Note: the PDK is modified. The flow below ran on ASAP7 with modified .lib files, in which the cells' delays, pin capacitances and power were randomly rescaled. The results are therefore not those of the original ASAP7. The other PDK files (.lef, .gds, wire RC) are unchanged.

File: src/rtl/data_fetch_load_if.sv
// data_fetch_load_if: control-unit command, data-memory read and PE write buses of the tile loader
interface data_fetch_load_if #(
  parameter int DATA_W = 16,
  parameter int MEM_AW = 8
);
  logic              ADDR_START;
  logic              ADDR_RST;
  logic [3:0]        ADDRESS;
  logic [1:0]        DIMEN;
  logic [1:0]        PE_SEL;
  logic              PE_SEL_2x2;
  logic              PE_SEL_4;
  logic              MEM_RD_EN;
  logic [MEM_AW-1:0] MEM_ADDR;
  logic [DATA_W-1:0] MEM_RDATA;
  logic [3:0]        PE_WR_EN;
  logic [1:0]        PE_WR_ROW;
  logic [1:0]        PE_WR_COL;
  logic [DATA_W-1:0] PE_WR_DATA;
  logic              FETCH_DONE;
  modport slave (
    input  ADDR_START, ADDR_RST, ADDRESS, DIMEN, PE_SEL, PE_SEL_2x2, PE_SEL_4, MEM_RDATA,
    output MEM_RD_EN, MEM_ADDR, PE_WR_EN, PE_WR_ROW, PE_WR_COL, PE_WR_DATA, FETCH_DONE
  );
  modport master (
    output ADDR_START, ADDR_RST, ADDRESS, DIMEN, PE_SEL, PE_SEL_2x2, PE_SEL_4, MEM_RDATA,
    input  MEM_RD_EN, MEM_ADDR, PE_WR_EN, PE_WR_ROW, PE_WR_COL, PE_WR_DATA, FETCH_DONE
  );
endinterface

File: src/rtl/data_fetch_load.sv
// data_fetch_load: reads an NxN tile row-major from data memory and writes it into the selected PE buffers
module data_fetch_load #(
  parameter int DATA_W    = 16,
  parameter int MEM_AW    = 8,
  parameter int BLK_SHIFT = 4
) (
  input logic CLK,
  input logic RSTN,
  data_fetch_load_if.slave bus
);
  typedef enum logic [1:0] {IDLE, READ, DRAIN, DONE} state_t;
  state_t            state, state_n;
  logic [1:0]        row, col, dim, row_n, col_n, dim_n, wr_row, wr_col;
  logic [3:0]        mask, mask_n, wr_en, wr_en_n;
  logic [MEM_AW-1:0] base, base_n;
  logic              abort, last;
  always_ff @(posedge CLK) begin
    if (!RSTN) begin
      state  <= IDLE;
      row    <= '0;
      col    <= '0;
      dim    <= '0;
      mask   <= '0;
      base   <= '0;
      wr_en  <= '0;
      wr_row <= '0;
      wr_col <= '0;
    end else begin
      state  <= state_n;
      row    <= row_n;
      col    <= col_n;
      dim    <= dim_n;
      mask   <= mask_n;
      base   <= base_n;
      wr_en  <= wr_en_n;
      wr_row <= row;
      wr_col <= col;
    end
  end
  // Dropping ADDR_START mid-read is treated exactly like ADDR_RST, including cancelling the in-flight write.
  always_comb begin
    abort   = bus.ADDR_RST | (state == READ & ~bus.ADDR_START);
    last    = row == dim & col == dim;
    state_n = state;
    row_n   = row;
    col_n   = col;
    dim_n   = dim;
    mask_n  = mask;
    base_n  = base;
    wr_en_n = (state == READ & ~abort) ? mask : '0;
    case (state)
      IDLE: if (bus.ADDR_START) begin
        state_n = READ;
        row_n   = '0;
        col_n   = '0;
        dim_n   = bus.DIMEN;
        base_n  = MEM_AW'(bus.ADDRESS) << BLK_SHIFT;
        mask_n  = bus.PE_SEL_4 ? 4'b1111 : bus.PE_SEL_2x2 ? (bus.PE_SEL[1] ? 4'b1100 : 4'b0011) : 4'b0001 << bus.PE_SEL;
      end
      READ: begin
        state_n = last ? DRAIN : READ;
        col_n   = col == dim ? '0 : col + 2'd1;
        row_n   = last ? '0 : col == dim ? row + 2'd1 : row;
      end
      DRAIN: state_n = DONE;
      DONE: state_n = bus.ADDR_START ? DONE : IDLE;
      default: state_n = IDLE;
    endcase
    if (abort) begin
      state_n = IDLE;
      row_n   = '0;
      col_n   = '0;
    end
  end
  assign bus.MEM_RD_EN  = state == READ;
  assign bus.MEM_ADDR   = bus.MEM_RD_EN ? base + MEM_AW'({row, col}) : '0;
  assign bus.PE_WR_EN   = wr_en;
  assign bus.PE_WR_ROW  = wr_row;
  assign bus.PE_WR_COL  = wr_col;
  assign bus.PE_WR_DATA = bus.MEM_RDATA;
  assign bus.FETCH_DONE = state == DONE;
endmodule

File: src/flat_wrapper.sv
// flat-port wrapper written by rule: the top's interface ports become plain ports
module data_fetch_load_flat 
#(
  parameter int DATA_W    = 16,
  parameter int MEM_AW    = 8,
  parameter int BLK_SHIFT = 4
)
  (CLK, RSTN, bus_ADDR_START, bus_ADDR_RST, bus_ADDRESS, bus_DIMEN, bus_PE_SEL, bus_PE_SEL_2x2, bus_PE_SEL_4, bus_MEM_RDATA, bus_MEM_RD_EN, bus_MEM_ADDR, bus_PE_WR_EN, bus_PE_WR_ROW, bus_PE_WR_COL, bus_PE_WR_DATA, bus_FETCH_DONE);
  data_fetch_load_if #(.DATA_W(DATA_W), .MEM_AW(MEM_AW)) bus_i ();
  input logic CLK;
  input logic RSTN;
  input wire logic [$bits(bus_i.ADDR_START)-1:0] bus_ADDR_START;
  input wire logic [$bits(bus_i.ADDR_RST)-1:0] bus_ADDR_RST;
  input wire logic [$bits(bus_i.ADDRESS)-1:0] bus_ADDRESS;
  input wire logic [$bits(bus_i.DIMEN)-1:0] bus_DIMEN;
  input wire logic [$bits(bus_i.PE_SEL)-1:0] bus_PE_SEL;
  input wire logic [$bits(bus_i.PE_SEL_2x2)-1:0] bus_PE_SEL_2x2;
  input wire logic [$bits(bus_i.PE_SEL_4)-1:0] bus_PE_SEL_4;
  input wire logic [$bits(bus_i.MEM_RDATA)-1:0] bus_MEM_RDATA;
  output wire logic [$bits(bus_i.MEM_RD_EN)-1:0] bus_MEM_RD_EN;
  output wire logic [$bits(bus_i.MEM_ADDR)-1:0] bus_MEM_ADDR;
  output wire logic [$bits(bus_i.PE_WR_EN)-1:0] bus_PE_WR_EN;
  output wire logic [$bits(bus_i.PE_WR_ROW)-1:0] bus_PE_WR_ROW;
  output wire logic [$bits(bus_i.PE_WR_COL)-1:0] bus_PE_WR_COL;
  output wire logic [$bits(bus_i.PE_WR_DATA)-1:0] bus_PE_WR_DATA;
  output wire logic [$bits(bus_i.FETCH_DONE)-1:0] bus_FETCH_DONE;
  assign bus_i.ADDR_START = bus_ADDR_START;
  assign bus_i.ADDR_RST = bus_ADDR_RST;
  assign bus_i.ADDRESS = bus_ADDRESS;
  assign bus_i.DIMEN = bus_DIMEN;
  assign bus_i.PE_SEL = bus_PE_SEL;
  assign bus_i.PE_SEL_2x2 = bus_PE_SEL_2x2;
  assign bus_i.PE_SEL_4 = bus_PE_SEL_4;
  assign bus_i.MEM_RDATA = bus_MEM_RDATA;
  assign bus_MEM_RD_EN = bus_i.MEM_RD_EN;
  assign bus_MEM_ADDR = bus_i.MEM_ADDR;
  assign bus_PE_WR_EN = bus_i.PE_WR_EN;
  assign bus_PE_WR_ROW = bus_i.PE_WR_ROW;
  assign bus_PE_WR_COL = bus_i.PE_WR_COL;
  assign bus_PE_WR_DATA = bus_i.PE_WR_DATA;
  assign bus_FETCH_DONE = bus_i.FETCH_DONE;
  data_fetch_load #(.DATA_W(DATA_W), .MEM_AW(MEM_AW), .BLK_SHIFT(BLK_SHIFT)) u_core (.CLK(CLK), .RSTN(RSTN), .bus(bus_i));
endmodule
File: config.mk
export PLATFORM = asap7
export DESIGN_NAME = data_fetch_load_flat
export DESIGN_NICKNAME = d
export VERILOG_FILES = /design/src/rtl/data_fetch_load_if.sv /design/src/rtl/data_fetch_load.sv /design/src/flat_wrapper.sv
export SDC_FILE = /design/constraint.sdc
export NUM_CORES = 1
export LEC_CHECK = 0
export BUFFER_PORTS_ARGS = -buffer_cell BUFx2_ASAP7_75t_R
export CAP_MARGIN = 20
export CORE_MARGIN = 1.5
export CORE_UTILIZATION = 28
export CORNER = TC
export CTS_CLUSTER_DIAMETER = 8
export CTS_CLUSTER_SIZE = 12
export DETAILED_ROUTE_END_ITERATION = 8
export GPL_TIMING_DRIVEN = 1
export MAX_ROUTING_LAYER = M5
export PLACE_DENSITY = 0.57
export SYNTH_ARGS = -nofsm -noshare
export SYNTH_HDL_FRONTEND = slang
export SYNTH_SLANG_ARGS = --single-unit
export TC_NLDM_LIB_FILES = /design/modified/asap7sc7p5t_AO_RVT_TT_nldm_211120.lib /design/modified/asap7sc7p5t_INVBUF_RVT_TT_nldm_220122.lib /design/modified/asap7sc7p5t_OA_RVT_TT_nldm_211120.lib /design/modified/asap7sc7p5t_SIMPLE_RVT_TT_nldm_211120.lib /design/modified/asap7sc7p5t_SEQ_RVT_TT_nldm_220123.lib
File: constraint.sdc
# times in ps, capacitances in fF
create_clock -name CLK -period 391 [get_ports CLK]
set_clock_uncertainty 5 [all_clocks]
set_input_delay 19.55 -clock CLK [delete_from_list [all_inputs] [get_ports CLK]]
set_output_delay 19.55 -clock CLK [all_outputs]
set_load 0.5 [all_outputs]
File: asap7_excerpts/config.mk
# Excerpt of asap7/config.mk
# The design's config.mk overrides what is set with ?=.
export DONT_USE_CELLS          = *x1p*_ASAP7* *xp*_ASAP7*
export DONT_USE_CELLS          += SDF* ICG*
export IO_PLACER_H             ?= M4
export IO_PLACER_V             ?= M5
export MIN_ROUTING_LAYER       ?= M2
export MIN_CLK_ROUTING_LAYER   ?= M4
export MAX_ROUTING_LAYER       ?= M7
File: asap7_excerpts/tech.lef
# Excerpt of asap7/lef/asap7_tech_1x_201209.lef
LAYER M2
  TYPE ROUTING ;
  DIRECTION HORIZONTAL ;
  WIDTH 0.018 ;
  PITCH 0.045 0.036 ;
END M2
LAYER M3
  TYPE ROUTING ;
  DIRECTION VERTICAL ;
  PITCH 0.036 ;
  WIDTH 0.018 ;
END M3
LAYER M4
  TYPE ROUTING ;
  DIRECTION HORIZONTAL ;
  PITCH 0.048 ;
  WIDTH 0.024 ;
END M4
LAYER M5
  TYPE ROUTING ;
  DIRECTION VERTICAL ;
  PITCH 0.048 ;
  WIDTH 0.024 ;
END M5
LAYER M6
  TYPE ROUTING ;
  DIRECTION HORIZONTAL ;
  PITCH 0.064 ;
  WIDTH 0.032 ;
END M6
LAYER M7
  TYPE ROUTING ;
  DIRECTION VERTICAL ;
  PITCH 0.064 ;
  WIDTH 0.032 ;
  TYPE ROUTING ;
  DIRECTION VERTICAL ;
END M7
# Excerpt of asap7/lef/asap7sc7p5t_28_R_1x_220121a.lef
SITE asap7sc7p5t
  CLASS CORE ;
  SIZE 0.054 BY 0.270 ;
END asap7sc7p5t
File: asap7_excerpts/setRC.tcl
# Excerpt of asap7/setRC.tcl
# kohm/um and fF/um, for estimates until the routed wires are extracted.
set_layer_rc -layer M2 -resistance 4.62311E-02 -capacitance 1.84542E-01
set_layer_rc -layer M3 -resistance 3.63251E-02 -capacitance 1.53955E-01
set_layer_rc -layer M4 -resistance 2.03083E-02 -capacitance 1.89434E-01
set_layer_rc -layer M5 -resistance 1.93005E-02 -capacitance 1.71593E-01
set_layer_rc -layer M6 -resistance 1.18619E-02 -capacitance 1.76146E-01
set_layer_rc -layer M7 -resistance 1.25311E-02 -capacitance 1.47030E-01
set_wire_rc -signal -resistance 3.23151E-02 -capacitance 1.73323E-01
set_wire_rc -clock -resistance 5.13971E-02 -capacitance 1.44549E-01
File: asap7_excerpts/modified/cells.lib
/* modified .lib (not the original values) */
/* An excerpt, not the whole library; the values are the modified ones that the flow read. Cells:
   for some kinds of gate, the type with the most instances after synthesis of run 1. It also covers
   part of the worst setup path after synthesis of run 1. Delay tables are given for some arcs of
   that path, cut to the rows and columns near its slews and loads. Further tables are examples,
   with their first few index points only. Units and nominal conditions, the same in each file, are
   given once. Other cells, attributes and tables are omitted. */
/* /design/modified/asap7sc7p5t_AO_RVT_TT_nldm_211120.lib (modified) */
library (asap7sc7p5t_AO_RVT_TT_nldm_211120) {
  delay_model : table_lookup;
  capacitive_load_unit (1,ff);
  leakage_power_unit : "1pW";
  time_unit : "1ps";
  voltage_unit : "1V";
  nom_voltage : 0.7;
  lu_table_template (delay_template_7x7_x1) {
    variable_1 : input_net_transition;
    variable_2 : total_output_net_capacitance;
  }
  cell (AOI21x1_ASAP7_75t_R) {
    area : 0.11664;
    leakage_power () {
      value : 90.1409;
    }
    pin (Y) {
      direction : output;
      function : "(!A1 * !B) + (!A2 * !B)";
      max_capacitance : 23.04;
      timing () {
        related_pin : "A1";
        timing_sense : negative_unate;
        timing_type : combinational;
        cell_rise (delay_template_7x7_x1) {
          index_1 ("5, 10, 20");
          index_2 ("0.36, 0.72, 1.44");
          values ( \
            "10.0333, 11.9096, 15.515", \
            "11.5647, 13.4233, 17.0502", \
            "13.8498, 16.0872, 20.1177" \
          );
        }
      }
    }
    pin (A1) {
      direction : input;
      capacitance : 1.06802;
      rise_capacitance : 1.05488;
      fall_capacitance : 1.06802;
    }
    pin (A2) {
      direction : input;
      capacitance : 0.924757;
      rise_capacitance : 0.924757;
      fall_capacitance : 0.923966;
    }
    pin (B) {
      direction : input;
      capacitance : 1.089;
      rise_capacitance : 1.089;
      fall_capacitance : 1.0871;
    }
  }
}
/* /design/modified/asap7sc7p5t_INVBUF_RVT_TT_nldm_220122.lib (modified) */
library (asap7sc7p5t_INVBUF_RVT_TT_nldm_211120) {
  lu_table_template (delay_template_7x7_x1) {
    variable_1 : input_net_transition;
    variable_2 : total_output_net_capacitance;
  }
  power_lut_template (power_template_7x7_x1) {
    variable_1 : input_transition_time;
    variable_2 : total_output_net_capacitance;
  }
  cell (BUFx2_ASAP7_75t_R) {
    area : 0.0729;
    leakage_power () {
      value : 115.962;
    }
    pin (Y) {
      direction : output;
      function : "A";
      max_capacitance : 92.16;
      timing () {
        related_pin : "A";
        timing_sense : positive_unate;
        timing_type : combinational;
        cell_rise (delay_template_7x7_x1) {
          index_1 ("5, 10");
          index_2 ("1.44, 2.88, 5.76");
          values ( \
            "13.7113, 16.3958, 21.2332", \
            "15.1506, 17.7786, 22.7047" \
          );
        }
      }
      internal_power () {
        related_pin : "A";
        rise_power (power_template_7x7_x1) {
          index_1 ("5, 10");
          index_2 ("1.44, 2.88");
          values ( \
            "0.10949, 0.114726", \
            "0.107193, 0.111994" \
          );
        }
      }
    }
    pin (A) {
      direction : input;
      capacitance : 0.614421;
      rise_capacitance : 0.614421;
      fall_capacitance : 0.614364;
    }
  }
  cell (INVx1_ASAP7_75t_R) {
    area : 0.04374;
    leakage_power () {
      value : 36.8343;
    }
    pin (Y) {
      direction : output;
      function : "!A";
      max_capacitance : 46.08;
    }
    pin (A) {
      direction : input;
      capacitance : 0.706718;
      rise_capacitance : 0.706718;
      fall_capacitance : 0.706398;
    }
  }
  cell (INVx4_ASAP7_75t_R) {
    area : 0.08748;
    pin (Y) {
      direction : output;
      function : "!A";
      max_capacitance : 184.32;
      timing () {
        related_pin : "A";
        timing_sense : negative_unate;
        timing_type : combinational;
        cell_fall (delay_template_7x7_x1) {
          index_1 ("80, 160, 320");
          index_2 ("5.76, 11.52");
          values ( \
            "32.2647, 45.8423", \
            "42.3597, 61.0488", \
            "54.8654, 80.8172" \
          );
        }
      }
    }
    pin (A) {
      direction : input;
      capacitance : 2.66355;
      rise_capacitance : 2.66315;
      fall_capacitance : 2.66355;
    }
  }
}
/* /design/modified/asap7sc7p5t_OA_RVT_TT_nldm_211120.lib (modified) */
library (asap7sc7p5t_OA_RVT_TT_nldm_211120) {
  lu_table_template (delay_template_7x7_x1) {
    variable_1 : input_net_transition;
    variable_2 : total_output_net_capacitance;
  }
  cell (OA211x2_ASAP7_75t_R) {
    area : 0.11664;
    leakage_power () {
      value : 106.159;
    }
    pin (Y) {
      direction : output;
      function : "(A1 * B * C) + (A2 * B * C)";
      max_capacitance : 92.16;
      timing () {
        related_pin : "A1";
        timing_sense : positive_unate;
        timing_type : combinational;
        cell_rise (delay_template_7x7_x1) {
          index_1 ("5, 10, 20");
          index_2 ("1.44, 2.88");
          values ( \
            "23.4443, 27.1753", \
            "24.7, 28.4357", \
            "27.4582, 31.1804" \
          );
        }
      }
    }
    pin (A1) {
      direction : input;
      capacitance : 0.468568;
      rise_capacitance : 0.463798;
      fall_capacitance : 0.468568;
    }
    pin (A2) {
      direction : input;
      capacitance : 0.496232;
      rise_capacitance : 0.495985;
      fall_capacitance : 0.496232;
    }
    pin (B) {
      direction : input;
      capacitance : 0.37806;
      rise_capacitance : 0.37806;
      fall_capacitance : 0.372047;
    }
    pin (C) {
      direction : input;
      capacitance : 0.388276;
      rise_capacitance : 0.388276;
      fall_capacitance : 0.380022;
    }
  }
}
/* /design/modified/asap7sc7p5t_SIMPLE_RVT_TT_nldm_211120.lib (modified) */
library (asap7sc7p5t_SIMPLE_RVT_TT_nldm_211120) {
  lu_table_template (delay_template_7x7_x1) {
    variable_1 : input_net_transition;
    variable_2 : total_output_net_capacitance;
  }
  power_lut_template (power_template_7x7_x1) {
    variable_1 : input_transition_time;
    variable_2 : total_output_net_capacitance;
  }
  cell (AND3x1_ASAP7_75t_R) {
    area : 0.08748;
    leakage_power () {
      value : 69.5244;
    }
    pin (Y) {
      direction : output;
      function : "(A * B * C)";
      max_capacitance : 46.08;
    }
    pin (A) {
      direction : input;
      capacitance : 0.566165;
      rise_capacitance : 0.565538;
      fall_capacitance : 0.566165;
    }
    pin (B) {
      direction : input;
      capacitance : 0.530894;
      rise_capacitance : 0.530894;
      fall_capacitance : 0.519457;
    }
    pin (C) {
      direction : input;
      capacitance : 0.530198;
      rise_capacitance : 0.530198;
      fall_capacitance : 0.517706;
    }
  }
  cell (AND3x2_ASAP7_75t_R) {
    area : 0.10206;
    pin (Y) {
      direction : output;
      function : "(A * B * C)";
      max_capacitance : 92.16;
      timing () {
        related_pin : "B";
        timing_sense : positive_unate;
        timing_type : combinational;
        cell_rise (delay_template_7x7_x1) {
          index_1 ("20, 40, 80");
          index_2 ("1.44, 2.88, 5.76");
          values ( \
            "40.7949, 46.2718, 55.3918", \
            "46.5205, 52.0226, 61.1471", \
            "55.55, 61.2696, 70.6038" \
          );
        }
      }
    }
    pin (A) {
      direction : input;
      capacitance : 0.56684;
      rise_capacitance : 0.565599;
      fall_capacitance : 0.56684;
    }
    pin (B) {
      direction : input;
      capacitance : 0.528773;
      rise_capacitance : 0.528773;
      fall_capacitance : 0.517794;
    }
    pin (C) {
      direction : input;
      capacitance : 0.560749;
      rise_capacitance : 0.560749;
      fall_capacitance : 0.548991;
    }
  }
  cell (NAND2x1_ASAP7_75t_R) {
    area : 0.08748;
    leakage_power () {
      value : 41.056;
    }
    pin (Y) {
      direction : output;
      function : "(!A) + (!B)";
      max_capacitance : 46.08;
      internal_power () {
        related_pin : "B";
        rise_power (power_template_7x7_x1) {
          index_1 ("5, 10, 20");
          index_2 ("0.72, 1.44");
          values ( \
            "0.114398, 0.118949", \
            "0.109898, 0.113463", \
            "0.105445, 0.108158" \
          );
        }
      }
    }
    pin (A) {
      direction : input;
      capacitance : 0.930772;
      rise_capacitance : 0.930772;
      fall_capacitance : 0.896733;
    }
    pin (B) {
      direction : input;
      capacitance : 0.930911;
      rise_capacitance : 0.929512;
      fall_capacitance : 0.930911;
    }
  }
  cell (NAND2x2_ASAP7_75t_R) {
    area : 0.1458;
    pin (Y) {
      direction : output;
      function : "(!A) + (!B)";
      max_capacitance : 92.16;
      timing () {
        related_pin : "B";
        timing_sense : negative_unate;
        timing_type : combinational;
        cell_rise (delay_template_7x7_x1) {
          index_1 ("20, 40, 80");
          index_2 ("2.88, 5.76, 11.52, 23.04");
          values ( \
            "21.4875, 28.9578, 43.6221, 72.8717", \
            "28.7609, 38.2043, 53.355, 82.3398", \
            "39.2402, 51.9551, 71.1236, 101.443" \
          );
        }
      }
    }
    pin (A) {
      direction : input;
      capacitance : 1.80673;
      rise_capacitance : 1.80673;
      fall_capacitance : 1.73669;
    }
    pin (B) {
      direction : input;
      capacitance : 1.91715;
      rise_capacitance : 1.91585;
      fall_capacitance : 1.91715;
    }
  }
  cell (NOR2x1_ASAP7_75t_R) {
    area : 0.08748;
    leakage_power () {
      value : 49.2377;
    }
    pin (Y) {
      direction : output;
      function : "(!A * !B)";
      max_capacitance : 46.08;
      timing () {
        related_pin : "A";
        timing_sense : negative_unate;
        timing_type : combinational;
        cell_rise (delay_template_7x7_x1) {
          index_1 ("5, 10");
          index_2 ("0.72, 1.44");
          values ( \
            "7.59685, 9.89336", \
            "8.8276, 11.1422" \
          );
        }
      }
    }
    pin (A) {
      direction : input;
      capacitance : 1.1015;
      rise_capacitance : 1.06012;
      fall_capacitance : 1.1015;
    }
    pin (B) {
      direction : input;
      capacitance : 1.1189;
      rise_capacitance : 1.1189;
      fall_capacitance : 1.11618;
    }
  }
  cell (OR3x1_ASAP7_75t_R) {
    area : 0.08748;
    leakage_power () {
      value : 65.1991;
    }
    pin (Y) {
      direction : output;
      function : "(A) + (B) + (C)";
      max_capacitance : 46.08;
      timing () {
        related_pin : "A";
        timing_sense : positive_unate;
        timing_type : combinational;
        cell_rise (delay_template_7x7_x1) {
          index_1 ("40, 80");
          index_2 ("1.44, 2.88, 5.76");
          values ( \
            "37.1607, 45.9426, 63.2447", \
            "44.5821, 53.433, 70.7345" \
          );
        }
      }
    }
    pin (A) {
      direction : input;
      capacitance : 0.65066;
      rise_capacitance : 0.65066;
      fall_capacitance : 0.648353;
    }
    pin (B) {
      direction : input;
      capacitance : 0.608368;
      rise_capacitance : 0.595917;
      fall_capacitance : 0.608368;
    }
    pin (C) {
      direction : input;
      capacitance : 0.608683;
      rise_capacitance : 0.59507;
      fall_capacitance : 0.608683;
    }
  }
  cell (XNOR2x2_ASAP7_75t_R) {
    area : 0.16038;
    leakage_power () {
      value : 130.095;
    }
    pin (Y) {
      direction : output;
      function : "(A * B) + (!A * !B)";
      max_capacitance : 92.16;
      timing () {
        related_pin : "A";
        timing_sense : positive_unate;
        timing_type : combinational;
        when : "B";
        cell_rise (delay_template_7x7_x1) {
          index_1 ("5, 10");
          index_2 ("1.44, 2.88");
          values ( \
            "18.769, 21.9366", \
            "19.7586, 22.9258" \
          );
        }
      }
    }
    pin (A) {
      direction : input;
      capacitance : 0.904569;
      rise_capacitance : 0.900605;
      fall_capacitance : 0.904569;
    }
    pin (B) {
      direction : input;
      capacitance : 0.874524;
      rise_capacitance : 0.874524;
      fall_capacitance : 0.777266;
    }
  }
}
/* /design/modified/asap7sc7p5t_SEQ_RVT_TT_nldm_220123.lib (modified) */
library (asap7sc7p5t_SEQ_RVT_TT_nldm_220123) {
  lu_table_template (delay_template_7x7) {
    variable_1 : input_net_transition;
    variable_2 : total_output_net_capacitance;
  }
  power_lut_template (passive_power_template_7x1) {
    variable_1 : input_transition_time;
  }
  cell (DFFHQNx1_ASAP7_75t_R) {
    area : 0.2916;
    leakage_power () {
      value : 183.79;
    }
    pin (QN) {
      direction : output;
      function : "IQN";
      max_capacitance : 46.08;
      timing () {
        related_pin : "CLK";
        timing_sense : non_unate;
        timing_type : rising_edge;
        cell_rise (delay_template_7x7) {
          index_1 ("5, 10, 20");
          index_2 ("5.76, 11.52");
          values ( \
            "101.473, 134.326", \
            "103.88, 136.732", \
            "108.411, 141.263" \
          );
        }
      }
    }
    pin (CLK) {
      direction : input;
      capacitance : 0.517462;
      rise_capacitance : 0.517169;
      fall_capacitance : 0.517462;
      internal_power () {
        when : "(!D * !QN)";
        fall_power (passive_power_template_7x1) {
          index_1 ("5, 10, 20");
          values ( \
            "0.309872, 0.308019, 0.304833" \
          );
        }
      }
    }
    pin (D) {
      direction : input;
      capacitance : 0.609116;
      rise_capacitance : 0.609116;
      fall_capacitance : 0.60572;
    }
    ff (IQN,IQNN) {
      clocked_on : "CLK";
      next_state : "!D";
    }
  }
}
(results with the modified .lib)
Word level (Yosys, flattened, before mapping):

Cells that the tools add are included.

* reduce and logical (&&, ||, !) cells: 7
* equal/unequal tests: 7
* multiplexer cells: 14
* shift-type cells: 1
* bitwise gates (word level): 7
* add/subtract/negate cells: 3

Operators with widths (count)
* two-way mux 2 bit: 7
* two-way mux 4 bit: 3
* adder 8 x 4 -> 8 bit: 1
* two-way mux 8 bit: 1
* case mux 2 bit (2 select lines): 2
* case mux 2 bit (4 select lines): 1
* AND reduction 2 bit: 3
* adder 2 x 1 -> 2 bit (second input constant): 2
* equality test 2 bit: 2
* equality test 2 bit (second input constant): 2
* << shifter 1 x 2 -> 4 bit (first input constant): 1
* bitwise AND 1 bit: 3
* inequality test 3 bit (second input constant): 1
* inverter 1 bit: 3
* AND reduction 3 bit: 1
* equality test 2 x 1 -> 1 bit (second input constant): 1
* zero test 2 bit: 1
* inequality test 2 bit (second input constant): 1
* nonzero test 2 bit: 1
* OR reduction 2 bit: 1
* bitwise OR 1 bit: 1

* register bits after elaboration: 24
* output and inout bits: 34
* logic and storage cells: 48

Longest topological paths before layout:

Gate-level depths: netlist of run 1.

* depth in word-level cells: 6
* mapped depth: 6

Worst setup path before layout of run 1:

Ideal clock, no wire load.

* path kind: register -> register
* start point: reg u_core.state[0]
* end point: reg u_core.state[0]
* setup time: 28.9 ps
* path slack: 93.0 ps
* arrival time: 264.1 ps
* cell stages (with the launch flop): 5
* data required time: 357.1 ps
* cells stage by stage: DFFHQNx1 INVx4 NAND2x2 OR3x1 AND3x2

* cells in the longest elaborated chain, start to end: 4
* elaborated cells on any way between the ends: 9

Ends and longest elaborated chain
* start: declaration: line data_fetch_load.sv:12 `state_t state, state_n;`
* start signal: assignment: line data_fetch_load.sv:29 `state <= state_n;`
* equality test 2 x 1 -> 1 bit: line data_fetch_load.sv:42, data_fetch_load.sv:51
* bitwise AND 1 bit: line data_fetch_load.sv:42 `abort = bus.ADDR_RST | (state == READ & ~bus.ADDR_START);`
* bitwise OR 1 bit: line data_fetch_load.sv:42
* OR reduction 2 bit (no source line)

Several ways; a longest one is shown, not always the timed one.
A chain may end at the register's enable or synchronous reset.

Final worst setup path of run 1:

* start point: reg u_core.state[0]
* end point: out bus_MEM_RD_EN

* cells in the longest elaborated chain, start to end: 1

Ends and longest elaborated chain
* equality test 2 x 1 -> 1 bit: line data_fetch_load.sv:75 `assign bus.MEM_RD_EN = state == READ;`
* end: declaration: line flat_wrapper.sv:20 `output wire logic [$bits(bus_i.MEM_RD_EN)-1:0] bus_MEM_RD_EN;`

Every way passes these cells.

The excerpt's cells in the synthesized netlist of run 1:

Instances and area
* BUFx2: count 26, area of all instances 1.895 µm²
* DFFHQNx1: count 24, area of all instances 6.998 µm²
* INVx1: count 16, area of all instances 0.700 µm²
* NAND2x1: count 13, area of all instances 1.137 µm²
* NOR2x1: count 11, area of all instances 0.962 µm²
* OA211x2: count 9, area of all instances 1.050 µm²
* AND3x1: count 9, area of all instances 0.787 µm²
* XNOR2x2: count 5, area of all instances 0.802 µm²
* OR3x1: count 5, area of all instances 0.437 µm²
* AOI21x1: count 4, area of all instances 0.467 µm²
* INVx4: count 2, area of all instances 0.175 µm²
* NAND2x2: count 1, area of all instances 0.146 µm²
* AND3x2: count 1, area of all instances 0.102 µm²
* other types (9): count 20, area of all instances 2.187 µm²
* all cells: count 146, area of all instances 17.846 µm²

Slew, load and delay along the worst setup path after synthesis of run 1:

Ideal clock, no wire load.

* path kind: register -> register
* launch clock arrival: 0.0 ps

Arc by arc
* DFFHQNx1: pins CLK -> QN, edge in and out rise -> rise, input transition 0.0 ps, load capacitance 6.33 fF, arc delay 102.3 ps, output arrival 102.3 ps
* INVx4: pins A -> Y, edge in and out rise -> fall, input transition 91.0 ps, load capacitance 6.03 fF, arc delay 34.3 ps, output arrival 136.6 ps
* NAND2x2: pins B -> Y, edge in and out fall -> rise, input transition 40.0 ps, load capacitance 8.75 fF, arc delay 46.1 ps, output arrival 182.7 ps
* OR3x1: pins A -> Y, edge in and out rise -> rise, input transition 66.9 ps, load capacitance 1.45 fF, arc delay 42.2 ps, output arrival 224.9 ps
* AND3x2: pins B -> Y, edge in and out rise -> rise, input transition 25.4 ps, load capacitance 0.61 fF, arc delay 39.2 ps, output arrival 264.1 ps

* arrival time: 264.1 ps
* data required time: 357.1 ps
* path slack: 93.0 ps

(results with the modified .lib)
==> parameters.txt, run 1 <==
Parameter                              Value

Logic synthesis
  Simple-gate portion of the synthesized area ... 26.7%
  Synthesized netlist cell count ... 146
  Cell types with the highest counts after synthesis ... BUFx2 (26), DFFHQNx1 (24), INVx1 (16)
  Seq cells post-synth ... 24
  Portion of synthesized cell area occupied by the leading cell type ... 39.2%
  Cell type contributing the most total cell area after synthesis ... DFFHQNx1
  Synthesized netlist net count ... 176
  Number of synthesis warnings ... 1
  Compound-gate portion of the synthesized area ... 13.6%
  Combined area of all synthesized cells ... 17.8 µm²
  Most numerous cell in the Yosys netlist ... BUFx2
  Cells taking the most area after synthesis ... DFFHQNx1 (39%), BUFx2 (11%), NAND2x1 (6.4%)
  Dominant combinational cell family by area after synthesis ... simple AND/OR/NAND/NOR gates
  Arithmetic-cell share of the synthesized area counting full adders, half adders and majority gates ... 0%
  Register area share after synthesis ... 39.2%
  Post-synthesis xor/xnor area fraction ... 4.49%
  Top_reg_cell synth ... DFFHQNx1
  Syn Area/Cell ... 0.122 µm²
  Number of different library cells in the post-synthesis netlist ... 22
  Proportion of register bits with asynchronous set or reset after synthesis ... 0%

Timing
  Rel. slew slack ... 69.3%
  Slew @ Worst Pin ... 98.4 ps
  Setup repair after global routing missed its margin ... false
  Highest clock rate ... 3180 MHz
  Portion of the clock cycle consumed by the worst path in the final layout ... 80.4%
  Worst setup slack after layout ... 76.5 ps
  Number of max-slew violations in the final report ... 0
  Hold violation total from the final report ... 0
  Minimum clock period after layout ... 314 ps
  Setup TNS ... 0 ps
  Setup violations, final ... 0

Clock network
  Number of buffers on the longest clock path ... 2
  H-tree depth ... 1
  TritonCTS clock tree ... built
  Number of sinks on the clock net ... 24
  CTS resizes ... 0
  Worst skew pair latency ... 40 ps
  Inserted Clock Buffers ... 3
  Count of hold-fix buffers inserted at cts ... 14
  Clock input transition at the sequential cells of the worst setup and hold paths ... 34 ps
  Number of buffers inserted by post-CTS setup repair ... 0
  CTS root buffer ... BUFx2

Power and ir drop
  Switching part of the total ... 38.3%
  Power per standard cell area ... 4450 nW/µm²
  Reg power frac ... 45.6%
  Internal power of the cells ... 58.8 µW
  Static leakage power ... 0.0135 µW
  Switching Power ... 36.5 µW
  Worst vdd ir ... 0.00128 V
  Power share of the combinational group ... 18.9%
  Clock power share ... 35.5%

Placement
  Placement Setup Slack ... 80.7 ps
  Cells after DPL ... 210
  Post-detailed-placement half-perimeter wirelength ... 242 µm
  Final weighted congestion in routability-driven placement ... 0.526
  Number of I/O port buffers ... 31

Setup path
  Largest stage delay, worst path ... 119 ps
  Crit path buffers/inverters ... 3
  Critical-path top delay cell ... DFFHQNx1
  Cells along the critical path ... INVx4, NAND2x2, INVx4, BUFx2
  Critical R2R Launch ... u_core.state[0]
  WS Path Type ... reg2out
  Critical path fanouts, max ... 9
  Arrival time worst endpoint ... 290 ps
  Category of cells accounting for the largest share of critical-path delay ... flip-flops
  Element type at the critical path start ... flop
  Sort of element at the end of the critical path ... output port
  Cell seen most often among critical-path stages ... INVx4
  First element of the critical path ... u_core.state[0]
  Required time of the critical path ... 366 ps

Floorplanning
  Number of core rows ... 29
  Top-level port count ... 64
  Starting density of the core ... 28.7%
  Horizontal extent of the die ... 11.0 µm
  Die area ... 121 µm²
  Placeable Area ... 62.2 µm²
  Die extent in y ... 11.0 µm

Routing
  Aggregate routed wire length ... 306 µm
  Final antenna-violating net count ... 0
  WL per Instance ... 1.34 µm
  Iteration count of the initial detailed-routing pass ... 3
  Via density ... 5.08
  Total vias in the final route ... 1158
  Initial DRC Count ... 9
  Remaining DRCs ... 0

Final layout
  Area added between synthesis and finish ... 19.9%
  Total area of multi-input combinational cells ... 7.99 µm²
  Final std cells w/o fill ... 228
  Antenna diode instance count ... 0
  Layout cell share with drive strength beyond 1 ... 48.8%
  Nets ... 201
  Sequential cell area ... 7.00 µm²
  Fillcell total ... 312

Worst hold path
  Class of the tightest hold or removal check ... in2reg
  Worst Hold Launch ... bus_ADDR_START

Outcome
  Run status ... finished, final reports clean

Global route
  Largest net degree at the start of global routing ... 17
  Total GRT Usage ... 4.19%
  Global route total overflow ... 0
  Global-route wire length before repair ... 502 µm
  Vias in the first global route ... 1115

Job
  Number of maximum-capacitance constraint violations ... 0
logic make-up (layout without fill, tap and decap cells):
group / Yosys count / count (layout)
AOI/OAI and AO/OA: 22 / 22
DFF: 24 / 24
xor gates and xnor gates: 5 / 5
and+or+nand+nor: 50 / 50
buffers and inverters: 45 / 69
routing by layer:
layer	part of all wire (%)	wire, µm	vias up	GRT usage [%]
M5	5.6	17	0	1.22
M4	10	31	35	2.04
M7	0	0	-	-
M3	41	125	70	5.64
M2	43	131	561	6.97
M1	-	-	492	-
M6	0	0	0	-
state kept, by name, indices dropped and copies added, names as in the netlist:
name and flops:
u_core.base 4, u_core.bus.PE_WR_COL 2, u_core.bus.PE_WR_EN 4, u_core.bus.PE_WR_ROW 2, u_core.col 2, u_core.dim 2
u_core.mask 4, u_core.row 2, u_core.state 2
worst paths after layout:
check | to | slack, ps | cells past startpoint
worst min-delay path | u_core.state[1] | 3 | 4
worst min register to register | u_core.bus.PE_WR_EN[0] | 64 | 1
worst max-delay path | bus_MEM_RD_EN | 77 | 4
worst max register to register | u_core.state[0] | 83 | 4
per-stage QoR:
step           hold WS (ps)  util [%]  total power, µW  cell area, µm²
2_1_floorplan          19.0         -             60.3            17.8
3_3_place_gp           34.1      32.2             61.7            20.0
3_5_place_dp           34.1      32.2             61.6            20.0
4_1_cts                3.15      34.4             96.1            21.4
5_1_grt                3.86      34.4             98.9            21.4
6_report               3.23      34.4             95.3            21.4
worst min-delay path: cells and delay by family:
kind,cells,cell delay (ps)
buf+inv,2,32
compound gates,2,22
power groups by stage:
stage / combinational [µW] / sequential (µW) / clock, µW
after CTS: 18.2 / 43.5 / 34.4
after floorplan: 15.3 / 45.0 / 0
after global placement: 16.5 / 45.2 / 0
after detailed placement: 16.4 / 45.2 / 0
final: 18.1 / 43.4 / 33.8
after global routing: 19.5 / 43.7 / 35.8
area by class of cell:
class / instances / share of cell area, %
tap: 58 / 7.90
clock buffer: 4 / 1.84
timing repair buffer: 47 / 16.1
sequential: 24 / 32.7
inverter: 18 / 4.09
multi-input combinational: 77 / 37.3
cell usage in the layout, fill, tap and decap left out, types with 4 or more instances in the layout:
cell and count:
NOR2x1 11, DFFHQNx1 24, AOI21x1 4, BUFx2 48, OA21x2 6, XNOR2x2 5, OA211x2 9, AND3x1 9
AND2x2 5, INVx1 16, NAND2x1 13, OR3x1 5
Note: power is estimated with default switching activity, not from simulation.
==> run 2, diff against run 1 <==
Settings changed: PLACE_DENSITY 0.57 to 0.59.
Clock period 391 ps to 280 ps, I/O delays scaled along.
(results with the modified .lib)
==> run 2 against run 1 <==
  * Sequential power increased by 39%
  * Utilization increased by 2.0 points
  * Sequential share of layout area decreased by 1.8 points
  * Power increased by 39%
  * First-iteration DRC count increased by 67%
  * Critical path depth increased by 2
  * Clock power increased by 28%
  * Count of clock-buffer cells in the layout decreased by 1
  * Non-clock buffer count increased by 16
  * Routed wire length increased by 5.6%
  * Critical endpoint unchanged
==> parameters.txt, run 2 (synthesis results as in run 1) <==
Parameter                              Value

Power and ir drop
  Internal power of the cells ... 78.1 µW (was 58.8 µW)
  Sum of internal, switching and leakage power ... 133 µW (was 95.3 µW)
  Switching part of the total ... 41.1% (was 38.3%)
  Worst vdd ir ... 0.00236 V (was 0.00128 V)
  Power share of the combinational group ... 22.0% (was 18.9%)
  Switching Power ... 54.6 µW (was 36.5 µW)
  Power per standard cell area ... 5860 nW/µm² (was 4450 nW/µm²)
  Static leakage power ... 0.0153 µW (was 0.0135 µW)
  Clock power share ... 32.6% (was 35.5%)
  Reg power frac ... 45.4% (was 45.6%)

Global route
  Global route total overflow ... 0 (unchanged)
  Total GRT Usage ... 4.37% (was 4.19%)
  Vias in the first global route ... 1194 (was 1115)
  Global-route wire length before repair ... 534 µm (was 502 µm)
  Largest net degree at the start of global routing ... 17 (unchanged)

Clock network
  Number of sinks on the clock net ... 24 (unchanged)
  Number of buffers on the longest clock path ... 2 (unchanged)
  Inserted Clock Buffers ... 3 (unchanged)
  H-tree depth ... 1 (unchanged)
  CTS root buffer ... BUFx2 (unchanged)
  Worst skew pair latency ... 41 ps (was 40 ps)
  Clock input transition at the sequential cells of the worst setup and hold paths ... 37 ps (was 34 ps)
  TritonCTS clock tree ... built (unchanged)

Timing
  Rel. slew slack ... 80.4% (was 69.3%)
  Setup repair after global routing missed its margin ... false (unchanged)
  Number of max-slew violations in the final report ... 0 (unchanged)
  Highest clock rate ... 3720 MHz
  Setup TNS ... 0 ps (unchanged)
  Worst setup slack after layout ... 11.4 ps (was 76.5 ps)
  Slew @ Worst Pin ... 62.6 ps (was 98.4 ps)
  Portion of the clock cycle consumed by the worst path in the final layout ... 95.9%
  Setup violations, final ... 0 (unchanged)
  Hold violation total from the final report ... 0 (unchanged)
  Minimum clock period after layout ... 269 ps

Setup path
  Sort of element at the end of the critical path ... output port (unchanged)
  Required time of the critical path ... 261 ps (was 366 ps)
  Element type at the critical path start ... flop (unchanged)
  Arrival time worst endpoint ... 250 ps (was 290 ps)
  Critical R2R Launch ... u_core.state[0] (unchanged)
  First element of the critical path ... u_core.state[0] (unchanged)
  WS Path Type ... reg2out (unchanged)
  Critical path fanouts, max ... 8 (was 9)

Floorplanning
  Horizontal extent of the die ... 11.0 µm (unchanged)
  Number of core rows ... 29 (unchanged)
  Top-level port count ... 64 (unchanged)
  Placeable Area ... 62.2 µm² (unchanged)
  Die extent in y ... 11.0 µm (unchanged)
  Starting density of the core ... 28.7% (unchanged)
  Die area ... 121 µm² (unchanged)

Placement
  Post-detailed-placement half-perimeter wirelength ... 248 µm (was 242 µm)
  Placement Setup Slack ... 19.3 ps (was 80.7 ps)
  Number of I/O port buffers ... 31 (unchanged)
  Final weighted congestion in routability-driven placement ... 0.541 (was 0.526)

Routing
  Remaining DRCs ... 0 (unchanged)
  Aggregate routed wire length ... 323 µm (was 306 µm)
  WL per Instance ... 1.32 µm (was 1.34 µm)
  M2 Routed Length ... 145 µm (was 131 µm)
  Total vias in the final route ... 1228 (was 1158)
  Detail Route M4 WL ... 32 µm (was 31 µm)
  Final antenna-violating net count ... 0 (unchanged)
  Iteration count of the initial detailed-routing pass ... 2 (was 3)
  M3 layer wire length in the routed design ... 132 µm (was 125 µm)
  Initial DRC Count ... 15 (was 9)
  Via density ... 5.03 (was 5.08)

Final layout
  Post-route core utilization ... 36.5% (was 34.4%)
  Total area of multi-input combinational cells ... 7.99 µm² (unchanged)
  Most used cells in the layout excluding fill and tap cells ... BUFx2 (55), DFFHQNx1 (23), INVx1 (16), NAND2x1 (13), NOR2x1 (11) (was BUFx2 (48), DFFHQNx1 (24), INVx1 (16), NAND2x1 (13), NOR2x1 (11))
  Layout cell share with drive strength beyond 1 ... 53.8% (was 48.8%)
  Fillcell total ... 315 (was 312)
  Sequential cell area ... 7.01 µm² (was 7.00 µm²)
  Most frequent standard cell in the layout excluding fill and tap cells ... BUFx2 (unchanged)
  Nets ... 217 (was 201)
  Area added between synthesis and finish ... 27.0% (was 19.9%)
  Antenna diode instance count ... 0 (unchanged)

Outcome
  Run status ... finished, final reports clean (unchanged)

Worst hold path
  Worst Hold Launch ... RSTN (was bus_ADDR_START)
  Class of the tightest hold or removal check ... in2reg (unchanged)

Job
  Number of maximum-capacitance constraint violations ... 0 (unchanged)
-- run 2: changes by cell type in the layout (fill, tap and decap cells not counted), sizes merged --
cell  change
BUF      +15
INV       +1
-- run 2: what timing repair did --
item / in CTS / in global routing
hold buffers: 21 / 0
pin swaps: 0 / 0
endpoints found under the setup margin: 1 / 3
hold endpoints to repair: 19 / 0
setup buffers: 1 / 1
resized for setup: 0 / 2
-- run 2: power by group through the flow --
stage | logic [µW] | clock network, µW | registers, µW
finish | 29.2 | 43.3 | 60.2
global route | 31.4 | 47.1 | 60.5
CTS | 29.0 | 44.5 | 60.2
detailed placement | 24.5 | 0 | 62.7
global placement | 24.4 | 0 | 62.8
floorplan | 21.3 | 0 | 62.9
-- run 2: layout make-up --
type,instances,share of cell area [%]
Clock inverter,1,0.322
Inverter,18,3.86
Clock buffer,3,0.965
Timing Repair Buffer,63,21.2
Sequential cell,24,30.9
Multi-Input combinational cell,77,35.2
Tap cell,58,7.46
-- run 2: worst max-delay path, stage by stage (launching register included) --
cell      delay [ps]
DFFHQNx2         104
INVx4             19
BUFx4f            20
NAND2x2           13
BUFx4f            22
INVx4             13
BUFx2             14
-- run 2: final timing paths --
kind         cells past startpoint  slack (ps)                      to
min                              3           2          u_core.mask[0]
max reg2reg                      6          16          u_core.base[5]
min reg2reg                      1          64  u_core.bus.PE_WR_EN[0]
max                              6          11           bus_MEM_RD_EN
-- run 2: stage by stage --
step                hold WS [ps]  area [µm²]  cells
floorplan                   13.4        17.9    146
global placement            23.0        20.6    217
detailed placement          23.0        20.6    217
CTS                        0.730        22.5    243
global route                1.57        22.7    244
finish                      1.80        22.7    244
-- run 2: metal layers --
layer	vias to the layer above	share of wire [%]	track usage [%]
M1	524	-	-
M2	606	45	7.74
M3	58	41	5.74
M4	40	9.9	2.14
M5	0	4.0	0.950
M6	0	0	-
M7	-	0	-
